===== src/rtl/apb_txrx_slave.sv =====
// ============================================================================
// apb_txrx_slave
// APB register slave bridging a CPU to Transmit/Receive blocks via two FIFOs.
// Revision: 1.0
// ============================================================================
`timescale 1ns/1ps
`default_nettype none

module apb_txrx_slave #(
    parameter int DATA_W   = 8,
    parameter int TX_DEPTH = 4,
    parameter int RX_DEPTH = 4
) (
    input  logic              pclk,
    input  logic              npreset,
    input  logic              psel,
    input  logic              penable,
    input  logic              pwrite,
    input  logic [3:0]        paddr,
    input  logic [DATA_W-1:0] pwdata,
    output logic [DATA_W-1:0] prdata,
    output logic              pready,
    output logic              pslverr,
    output logic              transmit,
    output logic [DATA_W-1:0] tx_data,
    input  logic              tx_done,
    input  logic              receive,
    input  logic [DATA_W-1:0] rx_data,
    output logic              rx_done,
    output logic              rx_interrupt,
    output logic              tx_interrupt
);

    localparam int TX_AW = $clog2(TX_DEPTH);
    localparam int RX_AW = $clog2(RX_DEPTH);
    localparam logic [TX_AW:0] TX_PTR_ONE = 1;
    localparam logic [RX_AW:0] RX_PTR_ONE = 1;

    localparam logic [1:0] ADDR_DATA   = 2'd0;
    localparam logic [1:0] ADDR_STATUS = 2'd1;
    localparam logic [1:0] ADDR_IRQ_EN = 2'd2;

    typedef enum logic [1:0] {IDLE, SETUP, ACCESS} apb_state_t;
    typedef enum logic       {TX_IDLE, TX_BUSY}    tx_state_t;

    apb_state_t apb_state_q, apb_state_d;
    tx_state_t  tx_state_q,  tx_state_d;

    logic [DATA_W-1:0] tx_mem [TX_DEPTH];
    logic [DATA_W-1:0] rx_mem [RX_DEPTH];
    logic [TX_AW:0]    tx_wptr_q, tx_rptr_q;
    logic [RX_AW:0]    rx_wptr_q, rx_rptr_q;

    logic              overrun_q;
    logic [1:0]        irq_en_q;
    logic [1:0]        addr_q;
    logic              write_q;
    logic [DATA_W-1:0] prdata_q, rdata_d;
    logic              pslverr_q, err_d;
    logic              pready_q;
    logic [DATA_W-1:0] tx_data_q;
    logic              rx_done_q, rx_irq_q, tx_irq_q;

    logic tx_empty, tx_full, rx_empty, rx_full;
    logic setup_done, xfer_ok;
    logic tx_push, tx_pop, rx_push, rx_pop, rx_drop;
    logic irq_wr, clr_wr;
    logic addr_unused;

    assign addr_unused = ^paddr[1:0];

    assign tx_empty = (tx_wptr_q == tx_rptr_q);
    assign tx_full  = (tx_wptr_q[TX_AW] != tx_rptr_q[TX_AW]) &&
                      (tx_wptr_q[TX_AW-1:0] == tx_rptr_q[TX_AW-1:0]);
    assign rx_empty = (rx_wptr_q == rx_rptr_q);
    assign rx_full  = (rx_wptr_q[RX_AW] != rx_rptr_q[RX_AW]) &&
                      (rx_wptr_q[RX_AW-1:0] == rx_rptr_q[RX_AW-1:0]);

    // Errors and read data are resolved on entry to ACCESS; side effects
    // are applied on the edge that closes the ACCESS cycle.
    assign setup_done = (apb_state_q == SETUP) && psel && penable;
    assign xfer_ok    = (apb_state_q == ACCESS) && !pslverr_q;
    assign tx_push    = xfer_ok &&  write_q && (addr_q == ADDR_DATA);
    assign rx_pop     = xfer_ok && !write_q && (addr_q == ADDR_DATA);
    assign irq_wr     = xfer_ok &&  write_q && (addr_q == ADDR_IRQ_EN);
    assign clr_wr     = xfer_ok &&  write_q && (addr_q == 2'd3) && pwdata[4];
    assign tx_pop     = (tx_state_q == TX_BUSY) && tx_done;
    // A pop in the same cycle frees the slot the incoming word needs.
    assign rx_push    = receive && (!rx_full || rx_pop);
    assign rx_drop    = receive && rx_full && !rx_pop;

    always_comb begin
        apb_state_d = apb_state_q;
        case (apb_state_q)
            IDLE:    if (psel && !penable) apb_state_d = SETUP;
            SETUP: begin
                if (!psel)        apb_state_d = IDLE;
                else if (penable) apb_state_d = ACCESS;
            end
            ACCESS:  apb_state_d = IDLE;
            default: apb_state_d = IDLE;
        endcase
    end

    always_comb begin
        err_d   = 1'b0;
        rdata_d = '0;
        case (paddr[3:2])
            ADDR_DATA: begin
                if (pwrite)        err_d = tx_full;
                else if (rx_empty) err_d = 1'b1;
                else               rdata_d = rx_mem[rx_rptr_q[RX_AW-1:0]];
            end
            ADDR_STATUS: begin
                if (pwrite) err_d = 1'b1;
                else        rdata_d[4:0] = {overrun_q, tx_full, tx_empty, rx_full, rx_empty};
            end
            ADDR_IRQ_EN: begin
                if (!pwrite) rdata_d[1:0] = irq_en_q;
            end
            default: begin
                if (!pwrite) err_d = 1'b1;
            end
        endcase
    end

    always_ff @(posedge pclk or negedge npreset) begin
        if (!npreset) begin
            apb_state_q <= IDLE;
            pready_q    <= 1'b0;
            pslverr_q   <= 1'b0;
            prdata_q    <= '0;
            addr_q      <= 2'd0;
            write_q     <= 1'b0;
        end else begin
            apb_state_q <= apb_state_d;
            pready_q    <= setup_done;
            pslverr_q   <= setup_done ? err_d : 1'b0;
            prdata_q    <= setup_done ? rdata_d : '0;
            if (setup_done) begin
                addr_q  <= paddr[3:2];
                write_q <= pwrite;
            end
        end
    end

    always_comb begin
        tx_state_d = tx_state_q;
        case (tx_state_q)
            TX_IDLE: if (!tx_empty) tx_state_d = TX_BUSY;
            TX_BUSY: if (tx_done)   tx_state_d = TX_IDLE;
            default: tx_state_d = TX_IDLE;
        endcase
    end

    always_ff @(posedge pclk or negedge npreset) begin
        if (!npreset) begin
            tx_state_q <= TX_IDLE;
            tx_data_q  <= '0;
        end else begin
            tx_state_q <= tx_state_d;
            if (tx_state_q == TX_IDLE && !tx_empty)
                tx_data_q <= tx_mem[tx_rptr_q[TX_AW-1:0]];
        end
    end

    always_ff @(posedge pclk or negedge npreset) begin
        if (!npreset) begin
            tx_wptr_q <= '0;
            tx_rptr_q <= '0;
            rx_wptr_q <= '0;
            rx_rptr_q <= '0;
            overrun_q <= 1'b0;
            irq_en_q  <= 2'b00;
            rx_done_q <= 1'b0;
            rx_irq_q  <= 1'b0;
            tx_irq_q  <= 1'b0;
        end else begin
            if (tx_push) tx_wptr_q <= tx_wptr_q + TX_PTR_ONE;
            if (tx_pop)  tx_rptr_q <= tx_rptr_q + TX_PTR_ONE;
            if (rx_push) rx_wptr_q <= rx_wptr_q + RX_PTR_ONE;
            if (rx_pop)  rx_rptr_q <= rx_rptr_q + RX_PTR_ONE;
            if (rx_drop)     overrun_q <= 1'b1;
            else if (clr_wr) overrun_q <= 1'b0;
            if (irq_wr) irq_en_q <= pwdata[1:0];
            rx_done_q <= rx_push;
            rx_irq_q  <= irq_en_q[0] & (!rx_empty | overrun_q);
            tx_irq_q  <= irq_en_q[1] & tx_empty;
        end
    end

    // FIFO storage carries no reset; emptiness is defined by the pointers.
    always_ff @(posedge pclk) begin
        if (tx_push) tx_mem[tx_wptr_q[TX_AW-1:0]] <= pwdata;
        if (rx_push) rx_mem[rx_wptr_q[RX_AW-1:0]] <= rx_data;
    end

    assign prdata       = prdata_q;
    assign pready       = pready_q;
    assign pslverr      = pslverr_q;
    assign transmit     = (tx_state_q == TX_BUSY);
    assign tx_data      = tx_data_q;
    assign rx_done      = rx_done_q;
    assign rx_interrupt = rx_irq_q;
    assign tx_interrupt = tx_irq_q;

endmodule

`default_nettype wire


===== config.mk =====
export PLATFORM = ihp-sg13g2
export DESIGN_NAME = apb_txrx_slave
export DESIGN_NICKNAME = d
export VERILOG_FILES = /design/src/rtl/apb_txrx_slave.sv
export SDC_FILE = /design/constraint.sdc
export NUM_CORES = 1
export LEC_CHECK = 0
export ABC_AREA = 1
export BUFFER_PORTS_ARGS = -buffer_cell sg13g2_buf_4
export CAP_MARGIN = 20
export CORE_ASPECT_RATIO = 1.75
export CORE_MARGIN = 18
export CORE_UTILIZATION = 30
export CTS_CLUSTER_DIAMETER = 50
export DETAILED_ROUTE_END_ITERATION = 7
export SYNTH_ARGS = -nofsm -noshare
export SYNTH_HDL_FRONTEND = slang
export SYNTH_SLANG_ARGS = --single-unit

===== constraint.sdc =====
create_clock -name pclk -period 2.08 [get_ports pclk]
set_clock_uncertainty 0.1 [all_clocks]
set_input_delay 0 -clock pclk [delete_from_list [all_inputs] [get_ports pclk]]
set_output_delay 0 -clock pclk [all_outputs]
set_load 0.01 [all_outputs]

==> impl_results.md, run 1 <==
* Pwr/cell area at 617.6 mW/mm2
* Metal3 WL post-DR at 6537 um
* First-pass GRT wire length at around 27000 um
* Seq/Total Area, Yosys at 57.67%
* Fmax at 644.0 MHz
* Synth unique cells at 28
* Synth area leaders: dfrbpq_1 58%, nand2_1 8.9%, o21ai_1 4.4%
* Initial core utilization at 30.41%
* Tmin final at 1.553 ns
* Clock tree buffer depth at 2
* Metal3 usage at about 7.3%
* Fin crit share at 74.66%
* Dpl ws at 0.5435 ns
* Post-CTS setup buffer count at 0
* Most frequent cells in the layout: 111 x nand2_1, 106 x dfrbpq_1, 64 x tiehi, 47 x nor2_1, 46 x buf_4
* P&R area growth vs syn at 24.26%
* Crit path launch type: register
* First-pass iteration count of the detailed router at 4
* Final setup margin at 0.5271 ns
* Cell taking the most area after synthesis: dfrbpq_1
* Initial antenna violation count at 0
* Max-cap violations at 0
* Routed wl Metal4 at 409 um
* Rows at 60
* LEAKAGE at 1211 nW
* Worst-Margin Slew at 0.4280 ns
* Clock Latency Late Sink at 0.29 ns
* Syn_area_per_cell at 17.12 um2
* Clk pin slew, worst setup/hold paths at approximately 0.030 ns
* Worst setup startpoint: apb_state_q[1]
* Final Max Slew Viols at 0
* CP Capture Type: register
* Fin. Hold Viols at 0
* Die X at 167.0 um
* Initial detailed-routing violation count at 190
* FF-to-FF Start: apb_state_q[1]
* YS warnings at 1
* Post-DRT Antenna Nets at 0
* Via density at between 5 and 6
* GRT Total Usage at 5.443%
* Vias post-DR at slightly below 4000
* #FFs+latches synth at 106
* # DRC at 0
* CTS root buf: buf_8
* Metal2 WL at 9822 um
* WP data required at about 2.2 ns
* Gr ovfl total at 0
* GR Layer Usage Metal2 at 15.55%
* Setup violators final at 0
* Ports at 49
* DR WL/cell at between 20 and 25 um
* CP arrival at 1.62 ns
* Cells after Synth at 526
* H-tree levels at 4
* Die area at 0.04428 mm2
* Slew headroom at 82.93%
* Global placer's final weighted congestion at roughly 0.48
* Die H at 265.2 um
* Crit Path Category: reg2reg
* Max-fanout violation count at 1
* Core region area at 0.02961 mm2
* Outcome: complete, but fails checks
* CTS buffer count at 17
* Hold WC Path Type: in2reg
* Total Wirelength at 16790 um
* Antenna diodes at 0
* TritonCTS clock tree: built
* GR peak layer: Metal2
* Clock sink count at 106
* Min-delay src: tx_done
* Failing checks: max-fanout violations
* VDD IR-drop max at 0.01011 V
* Max FO, Critical Path at 7
* Share of post-route cells with drive strength above 1 at 11.67%
* PortBufs at 46
* GR Metal4 Demand/Resource at 0%
* Vias in the first global route at slightly above 4000
* Share of the synthesized area in the top cell type at between 50% and 60%
* Nets at 717
* Largest net degree at the start of global routing at 17
* Commonest non-fill, non-tap cell in the layout: nand2_1
* RSZ-0062 raised after global routing: false
* Setup TNS at 0 ns
* HPWL after DPL at 12940 um
* Synthesized area at ~0.0090 mm2
* N_taps at 0
registers in the layout, indices dropped and copies added (netlist names), 2 cells and up:
name / flops
addr_q: 2
apb_state_q: 2
irq_en_q: 2
prdata: 8
rx_mem: 32
rx_rptr_q: 3
rx_wptr_q: 3
tx_data: 8
tx_mem: 32
tx_rptr_q: 3
tx_wptr_q: 3
what timing repair did:
action / CTS / global route
gates resized for setup: 0 / 0
hold endpoints to repair: 93 / 0
hold buffers: 25 / 0
per-layer routing:
| layer | vias to the layer above | share of wire (%) |
|---|---|---|
| Metal5 | - | 0.12 |
| Metal2 | 1711 | 58 |
| Metal1 | 2113 | - |
| Metal3 | 85 | 39 |
| Metal4 | 5 | 2.4 |
critical path, cell delays in order, from the launching register on:
cell and delay, ns:
dfrbpq_1 0.22, inv_2 0.04, nor3_2 0.11, nand3_1 0.13
nand2_1 0.11, buf_1 0.20, buf_1 0.18, buf_1 0.15
nand4_1 0.12, nand2_1 0.06
worst paths after layout:
path,endpoint,depth (start not counted),slack [ns]
min reg2reg,rx_rptr_q[2],1,0.18
min,transmit,3,0.14
min in group asynchronous,tx_data[3],2,0.19
max reg2reg,rx_mem[2][4],9,0.53
max,rx_mem[2][4],9,0.53
max in group asynchronous,prdata[2],4,1.18
synthesized netlist by cell type, drive strengths merged:
master,number
a22oi,8
buf,30
nor4,2
nor3,20
nor2,48
nand2,116
nand4,32
xnor2,11
nand2b,8
a21oi,24
inv,41
nor2b,4
tiehi,1
dfrbpq,106
nand3,18
a221oi,8
mux2,1
o21ai,44
xor2,4
metrics by stage:
step / std cells / util (%) / area (um2) / hold WS [ns] / power, mW
after floorplan: 589 / - / 9462 / -0.04186 / 4.732
after global placement: 646 / 33.77 / 9999 / 0.04427 / 5.112
after detailed placement: 646 / 33.77 / 9999 / 0.04510 / 5.143
after CTS: 694 / 37.79 / 11190 / 0.1225 / 6.961
after global routing: 694 / 37.79 / 11190 / 0.1187 / 7.254
final: 694 / 37.79 / 11190 / 0.1371 / 6.911
cells by family (layout without fill, tap and decap cells):
logic type	after synthesis	count (layout)	share of synthesized area [%]
and+or+nand+nor	248	248	23.13
DFF	106	106	57.67
AOI/OAI and AO/OA	84	84	9.104
buffers and inverters	71	176	7.375
xor gates and xnor gates	15	15	2.418
other	1	64	0.08060
muxes	1	1	0.2216
power by group:
part           internal [mW]  switching (mW)
sequential              3.54           0.247
combinational          0.583           0.779
clock                   1.16           0.604
total                   5.28            1.63
cell type report:
cell class	instances	area (um2)
Inverter	41	234.1
Clock buffer	17	749.3
Fill cell	1892	18420
Sequential cell	106	5193
Clock inverter	6	32.66
Timing Repair Buffer	112	1375
Multi-Input combinational cell	348	3141
Tie cell	64	464.5
Note: power is estimated with default switching activity, not from simulation.
==> inputs of run 2 (changes only) <==
==> constraint.sdc (replaced) <==
create_clock -name pclk -period 1.52 [get_ports pclk]
set_clock_uncertainty 0.1 [all_clocks]
set_input_delay 0 -clock pclk [delete_from_list [all_inputs] [get_ports pclk]]
set_output_delay 0 -clock pclk [all_outputs]
set_load 0.01 [all_outputs]
==> impl_results.md, run 2 (synthesis results as in run 1) <==
* Outcome: complete, but fails checks (unchanged)
* Failing checks: max-fanout violations (unchanged)
* Slowest CP cell: dfrbpq_1 (unchanged)
* Buf/Inv on CP at 3 (was 4)
* Fin Hold WS at 0.1419 ns (was 0.1371 ns)
* GRT Total Usage at 5.317% (was 5.443%)
* Max-cap violations at 0 (unchanged)
* Fin. Hold Viols at 0 (unchanged)
* WP data required at 1.59 ns (was 2.15 ns)
* Crit-path leading delay family: simple AND/OR/NAND/NOR gates (was buffers and inverters)
* Die X at 167.0 um (unchanged)
* Pwr/cell area at 836.8 mW/mm2 (was 617.6 mW/mm2)
* Die area at 0.04428 mm2 (unchanged)
* Hold WC Path Type: in2reg (unchanged)
* Antenna diodes at 0 (unchanged)
* Crit Path Category: reg2reg (unchanged)
* Max-fanout violation count at 1 (unchanged)
* Initial detailed-routing violation count at 172 (was 190)
* Nets at 727 (was 717)
* Vias post-DR at 3898 (was 3914)
* N_taps at 0 (unchanged)
* Slew headroom at 88.22% (was 82.93%)
* Fin crit share at 87.21% (was 74.66%)
* CP Capture Type: register (unchanged)
* CTS root buf: buf_8 (unchanged)
* Commonest non-fill, non-tap cell in the layout: nand2_1 (unchanged)
* Crit path launch type: register (unchanged)
* Share of post-route cells with drive strength above 1 at 13.07% (was 11.67%)
* Worst-Margin Slew at 0.2954 ns (was 0.4280 ns)
* First-pass iteration count of the detailed router at 4 (unchanged)
* Core region area at 0.02961 mm2 (unchanged)
* Ports at 49 (unchanged)
* Setup violators final at 0 (unchanged)
* TritonCTS clock tree: built (unchanged)
* P&R area growth vs syn at 25.77% (was 24.26%)
* Via density at 5.537 (was 5.640)
* Tmin final at 1.326 ns (was 1.553 ns)
* Post-DRT Antenna Nets at 0 (unchanged)
* Largest net degree at the start of global routing at 17 (unchanged)
* LEAKAGE at 1204 nW (was 1211 nW)
* First-pass GRT wire length at 26310 um (was 26920 um)
* Most frequent cells in the layout: 110 x nand2_1, 106 x dfrbpq_1, 64 x tiehi, 51 x buf_4, 47 x nor2_1 (was 111 x nand2_1, 106 x dfrbpq_1, 64 x tiehi, 47 x nor2_1, 46 x buf_4)
* Rows at 60 (unchanged)
* Die H at 265.2 um (unchanged)
* Fmax at 754.4 MHz (was 644.0 MHz)
* Max FO, Critical Path at 8 (was 7)
* HPWL after DPL at 12760 um (was 12940 um)
* RSZ-0062 raised after global routing: false (unchanged)
* Global placer's final weighted congestion at 0.4798 (was 0.4768)
* Gr ovfl total at 0 (unchanged)
* Clock tree buffer depth at 2 (unchanged)
* CP arrival at 1.40 ns (was 1.62 ns)
* Clock Latency Late Sink at 0.29 ns (about the same)
* Worst-path cell chain: inv_2, nor3_2, nand3_1, nand2_2, buf_2, buf_2, nand4_1, nand2_1 (was inv_2, nor3_2, nand3_1, nand2_1, buf_1, buf_1, buf_1, nand4_1, nand2_1)
* CTS buffer count at 17 (unchanged)
* Clock sink count at 106 (unchanged)
* Core Util, Final at 38.25% (was 37.79%)
* Cell mode on critical path: buf_2 (was buf_1)
* Max incr delay on CP at 0.22 ns (about the same)
* VDD IR-drop max at 0.007664 V (was 0.01011 V)
* # DRC at 0 (unchanged)
* Final Max Slew Viols at 0 (unchanged)
* Initial antenna violation count at 0 (unchanged)
* DR WL/cell at 23.43 um (was 24.19 um)
* Setup TNS at 0 ns (unchanged)
* H-tree levels at 4 (unchanged)
* PortBufs at 46 (unchanged)
* Initial core utilization at 30.41% (unchanged)
* Clk pin slew, worst setup/hold paths at 0.03 ns (about the same)
* Total Wirelength at 16500 um (was 16790 um)
* Vias in the first global route at 4031 (was 4070)
-- run 2: changes by cell type in the layout (fill, tap and decap cells not counted) --
cell     previous run  this run
nand2_1           111       110
buf_8               1         2
buf_2               1         5
nand2_2             5         6
buf_4              46        51
-- run 2: final cells by class --
cell class	instances	area (um2)
Fill cell	1891	18290
Clock buffer	17	749.3
Multi-Input combinational cell	348	3144
Sequential cell	106	5193
Clock inverter	6	32.66
Inverter	41	234.1
Tie cell	64	464.5
Timing Repair Buffer	122	1508
-- run 2: worst paths after layout --
path / slack, ns / depth (start not counted) / to / from
worst max-delay path: 0.19 / 8 / rx_mem[2][5] / apb_state_q[1]
worst min-delay path: 0.14 / 3 / transmit / tx_done
worst max register to register: 0.19 / 8 / rx_mem[2][5] / apb_state_q[1]
worst min register to register: 0.18 / 2 / rx_mem[1][7] / rx_mem[1][7]
max in group asynchronous: 0.71 / 4 / rx_rptr_q[1] / npreset
min in group asynchronous: 0.19 / 2 / rx_interrupt / npreset
-- run 2: stage by stage --
| step | area, um2 | std cells | total power [mW] | worst slack, ns |
|---|---|---|---|---|
| CTS | 11250 | 699 | 9.525 | 0.06906 |
| finish | 11330 | 704 | 9.477 | 0.1944 |
| global route | 11330 | 704 | 9.960 | 0.004670 |
| detailed placement | 10060 | 651 | 7.038 | 0.07715 |
| global placement | 10060 | 651 | 7.003 | 0.1031 |
| floorplan | 9462 | 589 | 6.475 | 0.3892 |
-- run 2: per-layer routing --
| layer | vias up | routed length, um | share of wire, % | GRT usage (%) |
|---|---|---|---|---|
| Metal1 | 2129 | - | - | - |
| Metal5 | - | 16 | 0.097 | 0 |
| Metal3 | 72 | 6440 | 39 | 7.143 |
| Metal4 | 2 | 417 | 2.5 | 0 |
| Metal2 | 1695 | 9623 | 58 | 15.19 |
-- run 2: report_power, final --
part / internal [mW] / switching (mW) / total, mW
sequential: 4.84 / 0.310 / 5.15
combinational: 0.846 / 1.08 / 1.92
clock: 1.59 / 0.817 / 2.40
total: 7.27 / 2.20 / 9.48
-- run 2: worst register-to-register path, delay by kind of cell (launching register included) --
family / cells / stage delay, ns
and+or+nand+nor: 5 / 0.55
DFF: 1 / 0.22
buffers and inverters: 3 / 0.33
-- run 2: repair_timing --
action                                  CTS  global route
setup buffers                             0             5
hold endpoints to repair                100             0
endpoints found under the setup margin    0            53
hold buffers                             25             0
gates resized for setup                   0             3
==> inputs of run 3 (changes only) <==
--- a/config.mk
+++ b/config.mk
@@ -5,12 +5,11 @@
 export SDC_FILE = /design/constraint.sdc
 export NUM_CORES = 1
 export LEC_CHECK = 0
-export ABC_AREA = 1
 export BUFFER_PORTS_ARGS = -buffer_cell sg13g2_buf_4
 export CAP_MARGIN = 20
 export CORE_ASPECT_RATIO = 1.75
 export CORE_MARGIN = 18
-export CORE_UTILIZATION = 30
+export CORE_UTILIZATION = 39
 export CTS_CLUSTER_DIAMETER = 50
 export DETAILED_ROUTE_END_ITERATION = 7
 export SYNTH_ARGS = -nofsm -noshare
==> impl_results.md, run 3 <==
* Max-fanout violation count at 1 (unchanged)
* CP arrival at 1.47 ns (was 1.40 ns)
* Worst-Margin Slew at 0.2797 ns (was 0.2954 ns)
* Syn_area_per_cell at 20.60 um2 (was 17.12 um2)
* Largest net degree at the start of global routing at 17 (unchanged)
* Cells after Synth at 444 (was 526)
* Total chip power at 9.632 mW (was 9.477 mW)
* Total Wirelength at 15590 um (was 16500 um)
* N_taps at 0 (unchanged)
* Die H at 238.6 um (was 265.2 um)
* Ports at 49 (unchanged)
* H-tree levels at 4 (unchanged)
* FF-to-FF Start: rx_wptr_q[0] (was apb_state_q[1])
* Die X at 151.8 um (was 167.0 um)
* Synth area leaders: dfrbpq_1 57%, mux2_1 8.9%, mux4_1 6.7% (was dfrbpq_1 58%, nand2_1 8.9%, o21ai_1 4.4%)
* CTS buffer count at 17 (unchanged)
* Clock sink count at 106 (unchanged)
* # DRC at 0 (unchanged)
* Max FO, Critical Path at 6 (was 8)
* Switch Pwr at 2.112 mW (was 2.203 mW)
* CTS root buf: buf_8 (unchanged)
* Fin. Hold Viols at 0 (unchanged)
* Hold WC Path Type: reg2reg (was in2reg)
* TritonCTS clock tree: built (unchanged)
* Cell taking the most area after synthesis: dfrbpq_1 (unchanged)
* Seq/Total Area, Yosys at 56.76% (was 57.67%)
* Outcome: complete, but fails checks (unchanged)
* YS warnings at 1 (unchanged)
* Clk pwr share at 24.7% (was 25.4%)
* Antenna diodes at 0 (unchanged)
* Most common cell in the netlist: dfrbpq_1 (was nand2_1)
* Initial detailed-routing violation count at 178 (was 172)
* Core region area at 0.02308 mm2 (was 0.02961 mm2)
* GRT Total Usage at 6.127% (was 5.317%)
* Initial core utilization at 39.64% (was 30.41%)
* Pwr/cell area at 837.5 mW/mm2 (was 836.8 mW/mm2)
* Via density at 5.731 (was 5.537)
* Post-synth top flop: dfrbpq_1 (unchanged)
* Slew headroom at 88.84% (was 88.22%)
* Sw Ratio at 21.92% (was 23.25%)
* Rows at 53 (was 60)
* Core Util, Final at 49.83% (was 38.25%)
* Crit path launch type: register (unchanged)
* Nets at 636 (was 727)
* Post-DRT Antenna Nets at 0 (unchanged)
* CP Capture Type: register (unchanged)
* Fmax at 717.0 MHz (was 754.4 MHz)
* Setup violators final at 0 (unchanged)
* Comb power frac at 22.7% (was 20.3%)
* Vias in the first global route at 3704 (was 4031)
* Failing checks: max-fanout violations (unchanged)
* Reg power frac at 52.6% (was 54.3%)
* LEAKAGE at 811.8 nW (was 1204 nW)
* Final Max Slew Viols at 0 (unchanged)
* WP data required at 1.60 ns (was 1.59 ns)
* VDD IR-drop max at 0.01345 V (was 0.007664 V)
* Die area at 0.03621 mm2 (was 0.04428 mm2)
* Clock Latency Late Sink at 0.29 ns (about the same)
* P&R area growth vs syn at 25.72% (was 25.77%)
* #FFs+latches synth at 106 (unchanged)
* Post-cts gate resize count at 0 (unchanged)
* Hold_buf cts at 27 (was 25)
* Clk pin slew, worst setup/hold paths at 0.03 ns (about the same)
* Post-CTS setup buffer count at 0 (unchanged)
* First-pass GRT wire length at 25190 um (was 26310 um)
* Int Pwr at 7.520 mW (was 7.273 mW)
* Worst setup startpoint: rx_wptr_q[0] (was apb_state_q[1])
* Fin crit share at 91.76% (was 87.21%)
* Commonest non-fill, non-tap cell in the layout: dfrbpq_1 (was nand2_1)
* PortBufs at 46 (unchanged)
* Gr ovfl total at 0 (unchanged)
* Synth top cells by count: 106 x dfrbpq_1, 67 x o21ai_1, 45 x mux2_1 (was 111 x nand2_1, 106 x dfrbpq_1, 47 x nor2_1)
* Crit Path Category: reg2reg (unchanged)
* Global placer's final weighted congestion at 0.4855 (was 0.4798)
* HPWL after DPL at 12060 um (was 12760 um)
* Max-cap violations at 0 (unchanged)
* Min-delay src: irq_en_q[0] (was tx_done)
* Clock tree buffer depth at 2 (unchanged)
* RSZ-0062 raised after global routing: false (unchanged)
* Vias post-DR at 3513 (was 3898)
* First-pass iteration count of the detailed router at 4 (unchanged)
* Share of the synthesized area in the top cell type at 56.76% (was 57.67%)
* DR WL/cell at 25.43 um (was 23.43 um)
* Share of post-route cells with drive strength above 1 at 13.21% (was 13.07%)
* Tmin final at 1.395 ns (was 1.326 ns)
* Most frequent cells in the layout: 106 x dfrbpq_1, 67 x o21ai_1, 64 x tiehi, 46 x inv_1, 46 x buf_4 (was 110 x nand2_1, 106 x dfrbpq_1, 64 x tiehi, 51 x buf_4, 47 x nor2_1)
* Setup TNS at 0 ns (unchanged)
* Initial antenna violation count at 0 (unchanged)
* Synth unique cells at 33 (was 28)
* Synthesized area at 0.009148 mm2 (was 0.009005 mm2)
-- run 3: power groups by stage --
stage | Combinational, mW | Clock (mW) | Sequential, mW
floorplan | 1.73 | 0 | 5.01
global placement | 2.09 | 0 | 5.08
detailed placement | 2.12 | 0 | 5.11
CTS | 2.19 | 2.43 | 5.08
global route | 2.38 | 2.52 | 5.13
finish | 2.19 | 2.38 | 5.07
-- run 3: cells by family (layout without fill, tap and decap cells) --
group	count (synthesis)	count (layout)	synth area share, %
XOR/XNOR	19	19	3.015
other	1	64	0.07933
buffers and inverters	73	179	6.267
AO/OA/AOI/OAI	82	82	8.567
multiplexers	61	61	15.59
flip-flops	106	106	56.76
AND/OR/NAND/NOR	102	102	9.718
-- run 3: final cells by class --
| cell class | count | area (um2) |
|---|---|---|
| repair buffers | 116 | 1470 |
| flip-flops and latches | 106 | 5193 |
| clock inverters | 6 | 32.66 |
| inverters | 40 | 217.7 |
| fillers | 1247 | 11580 |
| clock buffers | 17 | 749.3 |
| tie cells | 64 | 464.5 |
| multi-input cells | 264 | 3375 |
-- run 3: path summary, 6_finish.rpt --
kind / end / slack (ns) / depth (start not counted)
setup / recovery: overrun_q / 0.13 / 5
hold / removal: rx_interrupt / 0.19 / 2
setup reg to reg: overrun_q / 0.13 / 5
hold reg to reg: rx_interrupt / 0.19 / 2
max in group asynchronous: overrun_q / 0.73 / 4
min in group asynchronous: write_q / 0.20 / 2
-- run 3: critical path, stage by stage, from the launching register on --
cell	delay, ns
dfrbpq_1	0.19
xnor2_1	0.20
and3_1	0.27
nand3_1	0.11
nand2_1	0.04
dlygate4sd3_1	0.36
-- run 3: metrics by stage --
step | instance area [um2] | cells | hold WS [ns] | setup WS, ns
after floorplan | 9605 | 507 | -0.04722 | 0.3593
after global placement | 10280 | 563 | 0.03275 | 0.1531
after detailed placement | 10280 | 563 | 0.03369 | 0.1211
after CTS | 11500 | 613 | 0.1739 | 0.09738
after global routing | 11500 | 613 | 0.1729 | 0.01727
final | 11500 | 613 | 0.1888 | 0.1252
-- run 3: per-layer routing --
metal / vias to the layer above / track usage, % / wire length [um]
Metal5: - / 0 / 0
Metal2: 1586 / 17.51 / 9371
Metal3: 48 / 8.130 / 5911
Metal4: 0 / 0.05014 / 308
Metal1: 1879 / - / -
